Note: the PDK is modified. The flow below ran on ASAP7 with modified .lib files, in which the cells' delays, pin capacitances and power were randomly rescaled. The results are therefore not those of the original ASAP7. The other PDK files (.lef, .gds, wire RC) are unchanged.

`src/rtl/serial_frame_rx_if.sv`:
```
// Output stream of the serial frame receiver: one received payload plus its
// parity status, handed to a consumer with a valid/ready handshake.
interface serial_frame_rx_if #(
    parameter int DATA_W = 8
);
    logic [DATA_W-1:0] data;
    logic              valid;
    logic              ready;
    logic              parity_err;

    // Receiver side drives the payload, consumer side drives ready
    modport master (
        output data,
        output valid,
        output parity_err,
        input  ready
    );

    modport slave (
        input  data,
        input  valid,
        input  parity_err,
        output ready
    );
endinterface

```
`src/rtl/serial_frame_rx.sv`:
```
// Serial frame receiver: start bit 1, DATA_W payload bits LSB first, optional
// even-parity bit, stop bit 0, idle line 0. Completed frames land in a single
// holding register offered to the consumer over a valid/ready handshake.
module serial_frame_rx #(
    parameter int DATA_W    = 8,
    parameter int PARITY_EN = 1
) (
    input  logic                  clk,
    input  logic                  clear,
    input  logic                  si,
    serial_frame_rx_if.master     rx,
    output logic                  framing_err,
    output logic                  overrun,
    output logic                  busy
);
    localparam int CNT_W = $clog2(DATA_W) + 1;

    typedef enum logic [1:0] {
        IDLE,
        DATA,
        PARITY,
        STOP
    } state_t;

    state_t            state_q, state_d;
    logic [CNT_W-1:0]  cnt_q, cnt_d;
    logic [DATA_W-1:0] shift_q, shift_d;
    logic [DATA_W-1:0] data_q, data_d;
    logic              perr_pend_q, perr_pend_d;
    logic              perr_q, perr_d;
    logic              valid_q, valid_d;
    logic              ferr_q, ferr_d;
    logic              ovr_q, ovr_d;

    // Next-state logic: frame sequencing, holding register and handshake
    always_comb begin
        state_d     = state_q;
        cnt_d       = cnt_q;
        shift_d     = shift_q;
        data_d      = data_q;
        perr_pend_d = perr_pend_q;
        perr_d      = perr_q;
        valid_d     = valid_q;
        ferr_d      = 1'b0;
        ovr_d       = 1'b0;

        if (valid_q && rx.ready) begin
            valid_d = 1'b0;
        end

        case (state_q)
            IDLE: begin
                if (si) begin
                    state_d     = DATA;
                    cnt_d       = '0;
                    perr_pend_d = 1'b0;
                end
            end
            DATA: begin
                shift_d = {si, shift_q[DATA_W-1:1]};
                cnt_d   = cnt_q + CNT_W'(1);
                if (cnt_q == CNT_W'(DATA_W - 1)) begin
                    state_d = (PARITY_EN != 0) ? PARITY : STOP;
                end
            end
            PARITY: begin
                perr_pend_d = (^shift_q) ^ si;
                state_d     = STOP;
            end
            STOP: begin
                state_d = IDLE;
                if (si) begin
                    ferr_d = 1'b1;
                end else if (!valid_q || rx.ready) begin
                    data_d  = shift_q;
                    perr_d  = perr_pend_q;
                    valid_d = 1'b1;
                end else begin
                    ovr_d = 1'b1;
                end
            end
            default: begin
                state_d = IDLE;
            end
        endcase
    end

    // State registers; clear wins over everything, including a partial frame
    always_ff @(posedge clk) begin
        if (clear) begin
            state_q     <= IDLE;
            cnt_q       <= '0;
            shift_q     <= '0;
            data_q      <= '0;
            perr_pend_q <= 1'b0;
            perr_q      <= 1'b0;
            valid_q     <= 1'b0;
            ferr_q      <= 1'b0;
            ovr_q       <= 1'b0;
        end else begin
            state_q     <= state_d;
            cnt_q       <= cnt_d;
            shift_q     <= shift_d;
            data_q      <= data_d;
            perr_pend_q <= perr_pend_d;
            perr_q      <= perr_d;
            valid_q     <= valid_d;
            ferr_q      <= ferr_d;
            ovr_q       <= ovr_d;
        end
    end

    assign rx.data       = data_q;
    assign rx.valid      = valid_q;
    assign rx.parity_err = perr_q;
    assign framing_err   = ferr_q;
    assign overrun       = ovr_q;
    assign busy          = (state_q != IDLE);
endmodule

```
`src/flat_wrapper.sv`:
```
// flat-port wrapper written by rule: the top's interface ports become plain ports
module serial_frame_rx_flat 
#(
    parameter int DATA_W    = 8,
    parameter int PARITY_EN = 1
)
  (clk, clear, si, framing_err, overrun, busy, rx_data, rx_valid, rx_parity_err, rx_ready);
  serial_frame_rx_if #(.DATA_W(DATA_W)) rx_i ();
  input  logic clk;
  input  logic clear;
  input  logic si;
  output logic framing_err;
  output logic overrun;
  output logic busy;
  output wire logic [$bits(rx_i.data)-1:0] rx_data;
  output wire logic [$bits(rx_i.valid)-1:0] rx_valid;
  output wire logic [$bits(rx_i.parity_err)-1:0] rx_parity_err;
  input wire logic [$bits(rx_i.ready)-1:0] rx_ready;
  assign rx_data = rx_i.data;
  assign rx_valid = rx_i.valid;
  assign rx_parity_err = rx_i.parity_err;
  assign rx_i.ready = rx_ready;
  serial_frame_rx #(.DATA_W(DATA_W), .PARITY_EN(PARITY_EN)) u_core (.clk(clk), .clear(clear), .si(si), .rx(rx_i), .framing_err(framing_err), .overrun(overrun), .busy(busy));
endmodule
```
`config.mk`:
```
export PLATFORM = asap7
export DESIGN_NAME = serial_frame_rx_flat
export DESIGN_NICKNAME = d
export VERILOG_FILES = /design/src/rtl/serial_frame_rx_if.sv /design/src/rtl/serial_frame_rx.sv /design/src/flat_wrapper.sv
export SDC_FILE = /design/constraint.sdc
export NUM_CORES = 1
export LEC_CHECK = 0
export ABC_AREA = 1
export BC_NLDM_LIB_FILES = /design/modified/asap7sc7p5t_AO_RVT_FF_nldm_211120.lib /design/modified/asap7sc7p5t_INVBUF_RVT_FF_nldm_220122.lib /design/modified/asap7sc7p5t_OA_RVT_FF_nldm_211120.lib /design/modified/asap7sc7p5t_SIMPLE_RVT_FF_nldm_211120.lib /design/modified/asap7sc7p5t_SEQ_RVT_FF_nldm_220123.lib
export BUFFER_PORTS_ARGS = -buffer_cell BUFx2_ASAP7_75t_R
export CAP_MARGIN = 10
export CORE_MARGIN = 0.75
export CORE_UTILIZATION = 55
export CORNER = BC
export DETAILED_ROUTE_END_ITERATION = 12
export HOLD_SLACK_MARGIN = 3.0
export PLACE_DENSITY = 0.82
export RECOVER_POWER = 25
export SETUP_SLACK_MARGIN = 50.0
export SYNTH_ARGS = -nofsm -noshare
export SYNTH_HDL_FRONTEND = slang
export SYNTH_SLANG_ARGS = --single-unit
```
`constraint.sdc`:
```
# times in ps, capacitances in fF
create_clock -name clk -period 122 [get_ports clk]
set_input_delay 18.3 -clock clk [delete_from_list [all_inputs] [get_ports clk]]
set_output_delay 18.3 -clock clk [all_outputs]
set_load 2 [all_outputs]
```
`asap7_excerpts/config.mk`:
```
# Some lines of asap7/config.mk
# The design's config.mk overrides what is set with ?=.
export DONT_USE_CELLS          = *x1p*_ASAP7* *xp*_ASAP7*
export DONT_USE_CELLS          += SDF* ICG*
export MIN_ROUTING_LAYER       ?= M2
export MIN_CLK_ROUTING_LAYER   ?= M4
export MAX_ROUTING_LAYER       ?= M7
```
`asap7_excerpts/tech.lef`:
```
# Some lines of asap7/lef/asap7_tech_1x_201209.lef
LAYER M1
  TYPE ROUTING ;
  DIRECTION VERTICAL ;
  PITCH 0.036 ;
  WIDTH 0.018 ;
END M1
LAYER M2
  TYPE ROUTING ;
  DIRECTION HORIZONTAL ;
  WIDTH 0.018 ;
  PITCH 0.045 0.036 ;
END M2
LAYER M3
  TYPE ROUTING ;
  DIRECTION VERTICAL ;
  PITCH 0.036 ;
  WIDTH 0.018 ;
END M3
LAYER M4
  TYPE ROUTING ;
  DIRECTION HORIZONTAL ;
  PITCH 0.048 ;
  WIDTH 0.024 ;
END M4
LAYER M5
  TYPE ROUTING ;
  DIRECTION VERTICAL ;
  PITCH 0.048 ;
  WIDTH 0.024 ;
END M5
LAYER M6
  TYPE ROUTING ;
  DIRECTION HORIZONTAL ;
  PITCH 0.064 ;
  WIDTH 0.032 ;
END M6
LAYER M7
  TYPE ROUTING ;
  DIRECTION VERTICAL ;
  PITCH 0.064 ;
  WIDTH 0.032 ;
  TYPE ROUTING ;
  DIRECTION VERTICAL ;
END M7
# Some lines of asap7/lef/asap7sc7p5t_28_R_1x_220121a.lef
SITE asap7sc7p5t
  CLASS CORE ;
  SIZE 0.054 BY 0.270 ;
END asap7sc7p5t
```
`asap7_excerpts/setRC.tcl`:
```
# Some lines of asap7/setRC.tcl
# kohm/um and fF/um, for estimates until the routed wires are extracted.
set_layer_rc -layer M2 -resistance 4.62311E-02 -capacitance 1.84542E-01
set_layer_rc -layer M3 -resistance 3.63251E-02 -capacitance 1.53955E-01
set_layer_rc -layer M4 -resistance 2.03083E-02 -capacitance 1.89434E-01
set_layer_rc -layer M5 -resistance 1.93005E-02 -capacitance 1.71593E-01
set_layer_rc -layer M6 -resistance 1.18619E-02 -capacitance 1.76146E-01
set_layer_rc -layer M7 -resistance 1.25311E-02 -capacitance 1.47030E-01
set_wire_rc -signal -resistance 3.23151E-02 -capacitance 1.73323E-01
set_wire_rc -clock -resistance 5.13971E-02 -capacitance 1.44549E-01
```
`asap7_excerpts/modified/cells.lib`:
```
/* modified .lib: these are not the original PDK's values */
/* An excerpt, not the whole library; the values are the modified ones that the flow read. Cells:
   for some kinds of gate, the type with the most instances after synthesis (run 1). Some cells of
   the worst setup path after layout (run 1) are included. Some of that path's arcs have their delay
   table, with only the index points near the path's slews and loads. Where several tables fit an
   arc's edges, the slowest sets its delay; tables that set no delay on this path are left out.
   Further tables are examples, with their first few index points only. All files have the units and
   conditions of the first. Everything else is left out. */
/* /design/modified/asap7sc7p5t_AO_RVT_FF_nldm_211120.lib (modified) */
library (asap7sc7p5t_AO_RVT_FF_nldm_211120) {
  delay_model : table_lookup;
  capacitive_load_unit (1,ff);
  leakage_power_unit : "1pW";
  time_unit : "1ps";
  voltage_unit : "1V";
  input_threshold_pct_fall : 50;
  input_threshold_pct_rise : 50;
  nom_voltage : 0.77;
  output_threshold_pct_fall : 50;
  output_threshold_pct_rise : 50;
  slew_lower_threshold_pct_fall : 10;
  slew_lower_threshold_pct_rise : 10;
  slew_upper_threshold_pct_fall : 90;
  slew_upper_threshold_pct_rise : 90;
  lu_table_template (delay_template_7x7_x1) {
    variable_1 : input_net_transition;
    variable_2 : total_output_net_capacitance;
  }
  cell (AOI21x1_ASAP7_75t_R) {
    area : 0.11664;
    leakage_power () {
      value : 149.466;
    }
    pin (Y) {
      direction : output;
      function : "(!A1 * !B) + (!A2 * !B)";
      timing () {
        related_pin : "A2";
        timing_sense : negative_unate;
        timing_type : combinational;
        cell_rise (delay_template_7x7_x1) {
          index_1 ("5, 10");
          index_2 ("0.72, 1.44, 2.88");
          values ( \
            "5.30316, 6.60656, 9.19737", \
            "6.14282, 7.46396, 10.0526" \
          );
        }
      }
    }
    pin (A1) {
      direction : input;
      capacitance : 1.32658;
    }
    pin (A2) {
      direction : input;
      capacitance : 1.16605;
    }
    pin (B) {
      direction : input;
      capacitance : 1.32853;
    }
  }
}
/* /design/modified/asap7sc7p5t_INVBUF_RVT_FF_nldm_220122.lib (modified) */
library (asap7sc7p5t_INVBUF_RVT_FF_nldm_211120) {
  lu_table_template (delay_template_7x7_x1) {
    variable_1 : input_net_transition;
    variable_2 : total_output_net_capacitance;
  }
  cell (BUFx12f_ASAP7_75t_R) {
    area : 0.26244;
    leakage_power () {
      value : 970.66;
    }
    pin (Y) {
      direction : output;
      function : "A";
      timing () {
        related_pin : "A";
        timing_sense : positive_unate;
        timing_type : combinational;
        cell_fall (delay_template_7x7_x1) {
          index_1 ("5, 10, 20, 40");
          index_2 ("5.76, 11.52");
          values ( \
            "9.189, 10.4992", \
            "10.3911, 11.7022", \
            "12.6485, 13.9698", \
            "15.9182, 17.3072" \
          );
        }
      }
    }
    pin (A) {
      direction : input;
      capacitance : 2.00335;
    }
  }
  cell (INVx1_ASAP7_75t_R) {
    area : 0.04374;
    leakage_power () {
      value : 46.6412;
    }
    pin (Y) {
      direction : output;
      function : "!A";
      timing () {
        related_pin : "A";
        timing_sense : negative_unate;
        timing_type : combinational;
        cell_rise (delay_template_7x7_x1) {
          index_1 ("5, 10, 20");
          index_2 ("0.72, 1.44");
          values ( \
            "4.63325, 6.39499", \
            "5.95176, 7.89517", \
            "7.81771, 10.3991" \
          );
        }
      }
    }
    pin (A) {
      direction : input;
      capacitance : 0.546973;
    }
  }
}
/* /design/modified/asap7sc7p5t_OA_RVT_FF_nldm_211120.lib (modified) */
library (asap7sc7p5t_OA_RVT_FF_nldm_211120) {
  lu_table_template (delay_template_7x7_x1) {
    variable_1 : input_net_transition;
    variable_2 : total_output_net_capacitance;
  }
  power_lut_template (power_template_7x7_x1) {
    variable_1 : input_transition_time;
    variable_2 : total_output_net_capacitance;
  }
  cell (OA21x2_ASAP7_75t_R) {
    area : 0.10206;
    leakage_power () {
      value : 209.556;
    }
    pin (Y) {
      direction : output;
      function : "(A1 * B) + (A2 * B)";
      timing () {
        related_pin : "B";
        timing_sense : positive_unate;
        timing_type : combinational;
        when : "(A1 * !A2)";
        cell_rise (delay_template_7x7_x1) {
          index_1 ("10, 20, 40");
          index_2 ("1.44, 2.88, 5.76");
          values ( \
            "15.4248, 17.7192, 21.6603", \
            "17.0384, 19.3296, 23.2738", \
            "19.5417, 21.8926, 25.8956" \
          );
        }
        cell_fall (delay_template_7x7_x1) {
          index_1 ("5, 10, 20");
          index_2 ("2.88, 5.76");
          values ( \
            "13.1676, 16.5191", \
            "14.6569, 18.0153", \
            "17.4684, 20.8484" \
          );
        }
      }
      internal_power () {
        related_pin : "B";
        when : "(!A1 * A2)";
        rise_power (power_template_7x7_x1) {
          index_1 ("5, 10");
          index_2 ("1.44, 2.88");
          values ( \
            "0.163614, 0.171186", \
            "0.159168, 0.166237" \
          );
        }
      }
    }
    pin (A1) {
      direction : input;
      capacitance : 0.674009;
    }
    pin (A2) {
      direction : input;
      capacitance : 0.706854;
    }
    pin (B) {
      direction : input;
      capacitance : 0.69359;
    }
  }
}
/* /design/modified/asap7sc7p5t_SIMPLE_RVT_FF_nldm_211120.lib (modified) */
library (asap7sc7p5t_SIMPLE_RVT_FF_nldm_250407) {
  lu_table_template (delay_template_7x7) {
    variable_1 : input_net_transition;
    variable_2 : total_output_net_capacitance;
  }
  power_lut_template (power_template_7x7) {
    variable_1 : input_transition_time;
    variable_2 : total_output_net_capacitance;
  }
  cell (AND2x2_ASAP7_75t_R) {
    area : 0.08748;
    cell_leakage_power : 101.442;
    leakage_power () {
      value : 101.442;
    }
    pin (Y) {
      direction : output;
      function : "(A * B)";
      timing () {
        related_pin : "A";
        timing_sense : positive_unate;
        timing_type : combinational;
        cell_fall (delay_template_7x7) {
          index_1 ("5, 10");
          index_2 ("1.44, 2.88, 5.76");
          values ( \
            "11.2396, 12.9543, 15.869", \
            "12.5322, 14.247, 17.1653" \
          );
        }
      }
    }
    pin (A) {
      direction : input;
      capacitance : 0.582493;
    }
    pin (B) {
      direction : input;
      capacitance : 0.594321;
    }
  }
  cell (NAND2x1_ASAP7_75t_R) {
    area : 0.08748;
    cell_leakage_power : 75.9437;
    leakage_power () {
      value : 75.9437;
    }
    pin (Y) {
      direction : output;
      function : "(!A) + (!B)";
      timing () {
        related_pin : "A";
        timing_sense : negative_unate;
        timing_type : combinational;
        cell_rise (delay_template_7x7) {
          index_1 ("5, 10, 20");
          index_2 ("0.72, 1.44");
          values ( \
            "7.36719, 9.26934", \
            "8.92428, 10.8378", \
            "11.6796, 13.9564" \
          );
        }
      }
    }
    pin (A) {
      direction : input;
      capacitance : 0.820025;
    }
    pin (B) {
      direction : input;
      capacitance : 0.821218;
    }
  }
  cell (NOR2x1_ASAP7_75t_R) {
    area : 0.08748;
    cell_leakage_power : 74.3141;
    leakage_power () {
      value : 74.3141;
    }
    pin (Y) {
      direction : output;
      function : "(!A * !B)";
      internal_power () {
        related_pin : "B";
        rise_power (power_template_7x7) {
          index_1 ("5, 10");
          index_2 ("0.72, 1.44");
          values ( \
            "0.36715, 0.375634", \
            "0.357716, 0.364752" \
          );
        }
      }
    }
    pin (A) {
      direction : input;
      capacitance : 0.893341;
    }
    pin (B) {
      direction : input;
      capacitance : 0.905436;
    }
  }
  cell (NOR2x2_ASAP7_75t_R) {
    area : 0.1458;
    pin (Y) {
      direction : output;
      function : "(!A * !B)";
      timing () {
        related_pin : "B";
        timing_sense : negative_unate;
        timing_type : combinational;
        cell_fall (delay_template_7x7) {
          index_1 ("10, 20, 40, 80");
          index_2 ("1.44, 2.88");
          values ( \
            "5.26115, 6.70631", \
            "6.52254, 8.43369", \
            "8.21024, 10.6946", \
            "10.4554, 13.7189" \
          );
        }
      }
    }
    pin (A) {
      direction : input;
      capacitance : 1.72881;
    }
    pin (B) {
      direction : input;
      capacitance : 1.8258;
    }
  }
  cell (XNOR2x2_ASAP7_75t_R) {
    area : 0.16038;
    cell_leakage_power : 246.984;
    leakage_power () {
      value : 246.984;
    }
    pin (Y) {
      direction : output;
      function : "(A * B) + (!A * !B)";
      timing () {
        related_pin : "A";
        timing_sense : non_unate;
        timing_type : combinational;
        cell_rise (delay_template_7x7) {
          index_1 ("5, 10");
          index_2 ("1.44, 2.88");
          values ( \
            "20.3206, 22.5426", \
            "21.4529, 23.6802" \
          );
        }
      }
    }
    pin (A) {
      direction : input;
      capacitance : 0.952371;
    }
    pin (B) {
      direction : input;
      capacitance : 0.892619;
    }
  }
}
/* /design/modified/asap7sc7p5t_SEQ_RVT_FF_nldm_220123.lib (modified) */
library (asap7sc7p5t_SEQ_RVT_FF_nldm_220123) {
  lu_table_template (delay_template_7x7) {
    variable_1 : input_net_transition;
    variable_2 : total_output_net_capacitance;
  }
  power_lut_template (passive_power_template_7x1) {
    variable_1 : input_transition_time;
  }
  cell (DFFHQNx1_ASAP7_75t_R) {
    area : 0.2916;
    leakage_power () {
      value : 212.484;
    }
    pin (QN) {
      direction : output;
      function : "IQN";
      timing () {
        related_pin : "CLK";
        timing_sense : non_unate;
        timing_type : rising_edge;
        cell_rise (delay_template_7x7) {
          index_1 ("20, 40");
          index_2 ("2.88, 5.76");
          values ( \
            "32.2028, 38.4943", \
            "34.7627, 41.0534" \
          );
        }
      }
    }
    pin (CLK) {
      direction : input;
      capacitance : 0.574211;
      internal_power () {
        when : "(!D * !QN)";
        fall_power (passive_power_template_7x1) {
          index_1 ("5, 10, 20");
          values ( \
            "0.598549, 0.593718, 0.589418" \
          );
        }
      }
    }
    pin (D) {
      direction : input;
      capacitance : 0.683485;
    }
    ff (IQN,IQNN) {
      clocked_on : "CLK";
      next_state : "!D";
    }
  }
}
```
The following results are with the modified .lib, not the original.
-- The excerpt's cells in the synthesized netlist (run 1)
- instances and area (cell type ; count ; area of all instances (sq um)):
    OA21x2 ; 32 ; 3.266
    INVx1 ; 30 ; 1.312
    DFFHQNx1 ; 27 ; 7.873
    NOR2x1 ; 20 ; 1.750
    AOI21x1 ; 13 ; 1.516
    NAND2x1 ; 5 ; 0.437
    BUFx12f ; 2 ; 0.525
    XNOR2x2 ; 2 ; 0.321
    AND2x2 ; 2 ; 0.175
    NOR2x2 ; 1 ; 0.146
    types not in the excerpt (12) ; 18 ; 2.187
    all cells ; 152 ; 19.508

-- Slew, load and delay along the final worst setup path (run 1)
Loads are pin plus wire capacitance. Wire resistance can move a delay away from a plain table lookup.
- path type: reg2reg
- launch clock arrival: 28.5 ps
- arcs (cell type ; arc ; edge in and out ; wire delay to the input (ps) ; input slew (ps) ; load capacitance (fF) ; arc delay (ps)):
    DFFHQNx1 ; CLK to QN ; rise to rise ; 0.0 ; 27.4 ; 4.53 ; 36.6
    NOR2x2 ; B to Y ; rise to fall ; 0.3 ; 25.2 ; 1.35 ; 6.8
    AND2x2 ; A to Y ; fall to fall ; 0.1 ; 7.3 ; 1.41 ; 11.8
    OA21x2 ; B to Y ; fall to fall ; 0.2 ; 5.5 ; 4.42 ; 15.0
    BUFx12f ; A to Y ; fall to fall ; 0.1 ; 14.5 ; 7.15 ; 11.4
    AOI21x1 ; A2 to Y ; fall to rise ; 1.2 ; 7.0 ; 0.77 ; 5.7
    OA21x2 ; B to Y ; rise to rise ; 0.1 ; 10.3 ; 0.84 ; 14.5
- arrival: 132.3 ps
- data required time: 144.8 ps
- path slack: 12.5 ps

The following results are with the modified .lib, not the original.
==> results of run 1 <==
-- registers in the layout, summed over array words and instances, names as in the netlist --
register / flops
u_core.perr_pend_q: 1
u_core.rx.parity_err: 1
u_core.rx.valid: 1
u_core.state_q: 2
u_core.rx.data: 8
u_core.framing_err: 1
u_core.overrun: 1
u_core.cnt_q: 4
u_core.shift_q: 8
-- worst max path at each step --
stage | slack [ps] | cells after the start | start | endpoint
floorplan | 9 | 7 | u_core.state_q[1] | u_core.rx.data[6]
global placement | 9 | 6 | u_core.state_q[1] | u_core.cnt_q[1]
detailed placement | 7 | 6 | u_core.state_q[1] | u_core.cnt_q[1]
CTS | 16 | 6 | u_core.shift_q[6] | u_core.perr_pend_q
global route | 8 | 6 | u_core.state_q[1] | u_core.rx.data[2]
finish | 13 | 6 | u_core.state_q[1] | u_core.rx.data[2]
-- area by class of cell --
type	count	area (um^2)	share of cell area, %
inverter	31	1.57	6.02
timing repair buffer	60	5.96	22.8
sequential	27	7.89	30.2
tap	42	1.22	4.68
multi-input combinational	88	9.13	34.9
clock inverter	1	0.0729	0.279
timing repair inverter	1	0.0875	0.334
clock buffer	3	0.219	0.836
-- cell usage after synthesis (all sizes together) --
cell	count
NAND2	5
INV	31
AOI21	13
NOR2	21
AO21	3
OA211	2
AND2	3
XOR2	2
NOR3	1
OA21	32
XNOR2	2
BUF	6
AND3	2
DFFHQN	27
AND4	1
OAI21	1
-- through the flow --
stage               hold slack, ps  utilization, %  instance area, um^2  std cells
finish                        6.31            77.7                 26.2        253
global route                  4.90            77.7                 26.2        253
CTS                           3.92            74.7                 25.2        244
detailed placement            30.7            63.9                 21.5        211
global placement              30.7            63.9                 21.5        211
floorplan                     19.0               -                 19.6        152
-- metal layers --
metal | vias up | GRT usage [%] | share of wire [%]
M4 | 15 | 1.84 | 4.4
M3 | 45 | 18.3 | 57
M1 | 594 | - | -
M7 | - | 0 | 0
M2 | 768 | 16.1 | 35
M5 | 0 | 2.72 | 2.2
M6 | 0 | 0 | 0
-- power groups by stage --
stage	logic (mW)	clock network, mW	registers, mW
after floorplan	0.0967	0	0.308
after global placement	0.107	0	0.308
after detailed placement	0.109	0	0.308
after CTS	0.131	0.135	0.294
after global routing	0.146	0.143	0.295
final	0.139	0.133	0.294
-- cells by family (layout without fill, tap and decap cells) --
kind of cell	count (synthesis)	in the layout	share of synthesized area [%]
AOI/OAI and AO/OA	51	51	27.7
xor gates and xnor gates	4	4	3.29
buffers and inverters	37	96	12.9
DFF	27	27	40.4
and+or+nand+nor	33	33	15.8
-- critical path, cell delays in order (launching register included) --
cell and delay [ps]:
DFFHQNx1 37, NOR2x2 7, AND2x2 12, OA21x2 15
BUFx12f 11, AOI21x1 6, OA21x2 15
-- what timing repair did --
| item | 4_1_cts | 5_1_grt |
|---|---|---|
| setup buffers | 23 | 9 |
| cloned | 4 | 0 |
| setup endpoints to repair | 39 | 39 |
| hold endpoints to repair | 2 | 0 |
| pin swaps | 19 | 15 |
| gates resized for setup | 36 | 11 |
| hold buffers | 2 | 0 |
==> flow_summary_export.csv, run 1 <==
group,metric,value,unit
outcome,status,"finished, final reports clean",
yosys,yosysSeqAreaShare,40.4,%
routing,wl_m4,16,um
worst_setup_path,cp.arrival,132,ps
timing,fin_crit_sh,89.7,%
min_path,hold_path_end,"u_core.shift_q[7]",
yosys,synth_area,19.5,um^2
yosys,yosysTopAreaCell,"DFFHQNx1",
timing,slew_headroom,83.0,%
power,power,0.566,mW
timing,hold_violations,0,
clock_network,cts_tree,"done",
run,maxCapViolCount,0,
finish,drive_above_1_share,56.9,%
timing,finalCriticalPeriod,109,ps
timing,rsz0062_at_grt,"yes",
routing,avgViaCountPerCell,5.62,
finish,antenna_cells,0,
min_path,holdPathStages,2,
clock_network,cts_root_buffer,"BUFx2",
finish,nFillCells,134,
placed_design,globalplace.congestion,0.481,
timing,worst_pin_slew,54.2,ps
power,p_seq_share,52.0,%
floorplanning,die_y,7.46,um
worst_setup_path,reg2reg_depth,6,
grt,overflow,0,
routing,drt_pass1_iterations,3,
grt,grt_pass1_wl,575,um
floorplanning,die_w,7.46,um
power,leakage,32.1,nW
timing,finalClockSkew,3.03,ps
worst_setup_path,critPathKind,"reg2reg",
yosys,yosysWarnings,1,
placed_design,dp_hpwl,208,um
floorplanning,initial_utilization,57.9,%
power,p_int,0.365,mW
yosys,ys_ff_latch,27,
power,p_sw,0.201,mW
routing,wl_m3,206,um
grt,grt_max_degree,16,
power,switching_share,35.5,%
yosys,synthCells,152,
routing,wl,361,um
floorplanning,num_rows,21,
yosys,synth_top_area_share,40.4,%
finish,layout.nets,216,
clock_network,clock-sinks,27,
grt,grt_pass1_vias,1319,
power,power_density,21600,nW/um^2
timing,setup_viol,0,
clock_network,ctsLongestPathBuffers,2,
finish,area_growth,34.1,%
finish,layout_commonest_cell,"BUFx3",
timing,setup_ws,12.5,ps
floorplanning,core,33.7,um^2
yosys,synthTopCellsByArea,"DFFHQNx1 (40%), OA21x2 (17%), NOR2x1 (9.0%)",
routing,vias,1422,
power,combPwrFrac,24.6,%
routing,m2Wirelength,128,um
placed_design,portBuffers,16,
min_path,worstHoldPathType,"in2reg",
min_path,min_from,"si",
power,peakVddDrop,7.50,mV
floorplanning,ios,17,
worst_setup_path,reg2reg_to,"u_core.rx.data[2]",
routing,wire_per_inst,1.43,um
placed_design,dp_worst_setup_slack,6.97,ps
clock_network,htree_levels,1,
routing,drtIter0Drc,14,
clock_network,clkTransAtPathRegs,27,ps
clock_network,insertion_delay,29,ps
power,p_clk_share,23.5,%
worst_setup_path,r2r_slack,13,ps
yosys,syn_nets,156,
worst_setup_path,cp_data_required_time,145,ps
timing,finalSetupTns,0,ps
worst_setup_path,cp-start-kind,"flip-flop",
timing,max_freq,9140,MHz
yosys,postSynthAreaPerCell,0.128,um^2
grt,track_usage,8.07,%
worst_setup_path,worstSetupEndpointType,"flip-flop",
worst_setup_path,worstReg2RegStart,"u_core.state_q[1]",
routing,drtAntennaViolNets,0,
floorplanning,fp.dieArea,55.6,um^2
clock_network,numCtsBuffers,3,
routing,drc,0,
finish,final_cell_mix,"BUFx3 (38), OA21x2 (32), DFFHQNx1 (26)",
yosys,ys_types,22,
worst_setup_path,cp_max_fo,5,
timing,final_max_slew_viol_count,0,
Note: power is estimated with default switching activity, not from simulation.
==> run 2, diff against run 1 <==
- ABC_AREA: 1 -> default
- PLACE_DENSITY: 0.82 -> 0.85
The following results are with the modified .lib, not the original.
==> run 2 against run 1 <==
  * Utilization rose by 3.3 points
  * Highest routed layer unchanged
  * Combinational power fell by 17%
  * Clock skew rose by 0.46 ps
  * Register-to-register slack got worse by 9 ps
  * Largest cell class unchanged
  * Via count fell by 6.7%
  * Critical path depth fell by 1
  * Total power fell by 5.1%
  * First-iteration DRC count rose by 79%
  * Critical path type unchanged
  * Sequential share of layout area rose by 1.9 points
==> flow_summary_export.csv, run 2 <==
group,metric,value,unit
timing,slew_headroom,90.6,%
worst_setup_path,reg2reg_to,"u_core.perr_pend_q",
min_path,worstHoldPathType,"in2reg",
yosys,ys.flop_type,"DFFHQNx1",
clock_network,htree_levels,1,
worst_setup_path,worstReg2RegStart,"u_core.shift_q[5]",
routing,drtIter0Drc,25,
yosys,synthCells,131,
clock_network,cts_tree,"done",
timing,finalCriticalPeriod,119,ps
floorplanning,core,30.3,um^2
yosys,yosysTopAreaCell,"DFFHQNx1",
routing,wl,375,um
min_path,hold_path_end,"u_core.cnt_q[1]",
timing,worst_pin_slew,30.2,ps
finish,fin_cells,226,
floorplanning,fp.dieArea,51.0,um^2
yosys,yosysSeqAreaShare,45.0,%
timing,setup_ws,3.13,ps
timing,final_max_slew_viol_count,0,
power,p_int,0.359,mW
power,switching_share,33.1,%
timing,rsz0062_at_grt,"yes",
placed_design,dp_hpwl,189,um
yosys,postSynthAreaPerCell,0.134,um^2
power,power_density,21900,nW/um^2
floorplanning,num_rows,20,
power,p_clk_share,23.5,%
yosys,yosysMostFrequentCell,"DFFHQNx1",
clock_network,clkTransAtPathRegs,27,ps
finish,layout.nets,191,
grt,grt_pass1_vias,1227,
floorplanning,initial_utilization,57.7,%
yosys,yosysWarnings,1,
worst_setup_path,reg2reg_depth,5,
timing,fin_crit_sh,97.4,%
power,p_seq_share,55.2,%
clock_network,insertion_delay,29,ps
routing,drt_pass1_iterations,3,
yosys,syn_nets,135,
min_path,holdPathStages,2,
power,leakage,29.6,nW
finish,final_cell_mix,"BUFx3 (35), DFFHQNx1 (27), INVx1 (18)",
yosys,yosys-top-cells-count,"DFFHQNx1 (27), INVx1 (25), NAND2x1 (20)",
power,p_sw,0.177,mW
timing,setup_viol,0,
yosys,ys_ff_latch,27,
worst_setup_path,cp-start-kind,"flip-flop",
power,combPwrFrac,21.3,%
clock_network,numCtsBuffers,3,
finish,layout_commonest_cell,"BUFx3",
outcome,status,"finished, final reports clean",
grt,track_usage,7.93,%
yosys,synth_area,17.5,um^2
placed_design,dp_worst_setup_slack,1.30,ps
worst_setup_path,worstSetupEndpointType,"flip-flop",
worst_setup_path,path_common_cell,"XNOR2x1",
power,peakVddDrop,15.8,mV
min_path,min_from,"clear",
grt,grt_pass1_wl,520,um
worst_setup_path,slowest_stage,"DFFHQNx1",
routing,vias,1327,
yosys,ys_types,19,
clock_network,cts_root_buffer,"BUFx2",
finish,drive_above_1_share,55.9,%
placed_design,portBuffers,16,
clock_network,clock-sinks,27,
placed_design,globalplace.congestion,0.465,
finish,area_growth,40.2,%
timing,finalClockSkew,3.49,ps
run,maxCapViolCount,0,
worst_setup_path,cp_max_fo,2,
routing,drtAntennaViolNets,0,
yosys,synth_top_area_share,45.0,%
grt,grt_max_degree,20,
placed_design,dp.cells,190,
grt,overflow,0,
floorplanning,die_y,7.14,um
routing,drc,0,
finish,antenna_cells,0,
worst_setup_path,cpPeakStageDelay,31,ps
timing,hold_violations,0,
worst_setup_path,r2r_slack,3,ps
worst_setup_path,cp.arrival,143,ps
grt,m2_usage,16.1,%
clock_network,ctsLongestPathBuffers,2,
yosys,synthTopCellsByArea,"DFFHQNx1 (45%), OA211x2 (11%), NAND2x1 (10%)",
routing,avgViaCountPerCell,5.87,
worst_setup_path,path_cells,"XNOR2x1, XNOR2x1, XNOR2x1, XNOR2x1, AO32x1",
grt,use_m4,2.00,%
routing,wire_per_inst,1.66,um
worst_setup_path,critPathKind,"reg2reg",
timing,max_freq,8410,MHz
finish,post-route-util,81.0,%
worst_setup_path,cp_data_required_time,146,ps
grt,grtUsagem3,18.1,%
floorplanning,ios,17,
floorplanning,die_w,7.14,um
grt,busiest_layer,"M3",
yosys,ys_async_sr_fraction,0,%
[run 2: cell count changes in the layout (fill, tap and decap cells not counted), sizes merged, moves of 7 or more]
cell,previous run,this run
OA21,32,8
AOI21,13,3
NOR2,21,5
NAND2,5,20
INV,33,26
OA211,2,17
[run 2: power groups by stage]
stage          Clock, mW  Sequential [mW]  Combinational [mW]
2_1_floorplan          0            0.309              0.0757
3_3_place_gp           0            0.306              0.0905
3_5_place_dp           0            0.307              0.0929
4_1_cts            0.126            0.296               0.109
5_1_grt            0.137            0.297               0.120
6_report           0.126            0.296               0.115
[run 2: layer usage]
layer	wire, um	vias up
M1	-	526
M2	123	731
M3	222	55
M4	19	15
M5	8	0
M6	0	0
M7	0	-
[run 2: final cells by class]
class,instances,area [um^2]
inverter,25,1.22
clock inverter,1,0.0437
clock buffer,3,0.219
timing repair buffer,55,5.25
fill,121,5.77
tap,40,1.17
multi-input combinational,75,8.78
sequential,27,7.87
[run 2: logic make-up (layout without fill, tap and decap cells)]
| logic type | after synthesis | in the layout | synth area share [%] |
|---|---|---|---|
| and+or+nand+nor | 34 | 35 | 18.0 |
| AOI/OAI and AO/OA | 32 | 32 | 20.1 |
| buffers and inverters | 30 | 84 | 9.16 |
| DFF | 27 | 27 | 45.0 |
| xor gates and xnor gates | 8 | 8 | 7.74 |
[run 2: metrics by stage]
step / area (um^2) / power [mW] / hold WS, ps / TNS (ps)
after floorplan: 17.9 / 0.385 / 22.1 / -1.53
after global placement: 20.5 / 0.397 / 30.0 / 0
after detailed placement: 20.5 / 0.400 / 31.3 / 0
after CTS: 23.4 / 0.530 / 3.49 / 0
after global routing: 24.6 / 0.555 / 3.56 / 0
final: 24.6 / 0.537 / 2.95 / 0
[run 2: timing repair]
item                                    in CTS  in global routing
hold buffers                                 1                  0
gates resized for setup                     22                 14
pin swaps                                    5                  3
setup buffers                               18                 10
endpoints found under the setup margin      39                 40
hold endpoints to repair                     1                  0
cloned                                       3                  0
[run 2: how the worst max path moves through the flow]
stage	slack, ps	from	to	cells past startpoint
floorplan	-2	u_core.shift_q[6]	u_core.perr_pend_q	5
global placement	3	u_core.shift_q[5]	u_core.perr_pend_q	5
detailed placement	1	u_core.shift_q[6]	u_core.perr_pend_q	5
CTS	4	u_core.shift_q[5]	u_core.perr_pend_q	5
global route	1	u_core.shift_q[5]	u_core.perr_pend_q	5
finish	3	u_core.shift_q[5]	u_core.perr_pend_q	5
[run 2: worst max-delay path, delay by kind of cell (launching register included)]
kind / cells / cell delay, ps
xor+xnor: 4 / 71
compound gates: 1 / 13
flops: 1 / 31
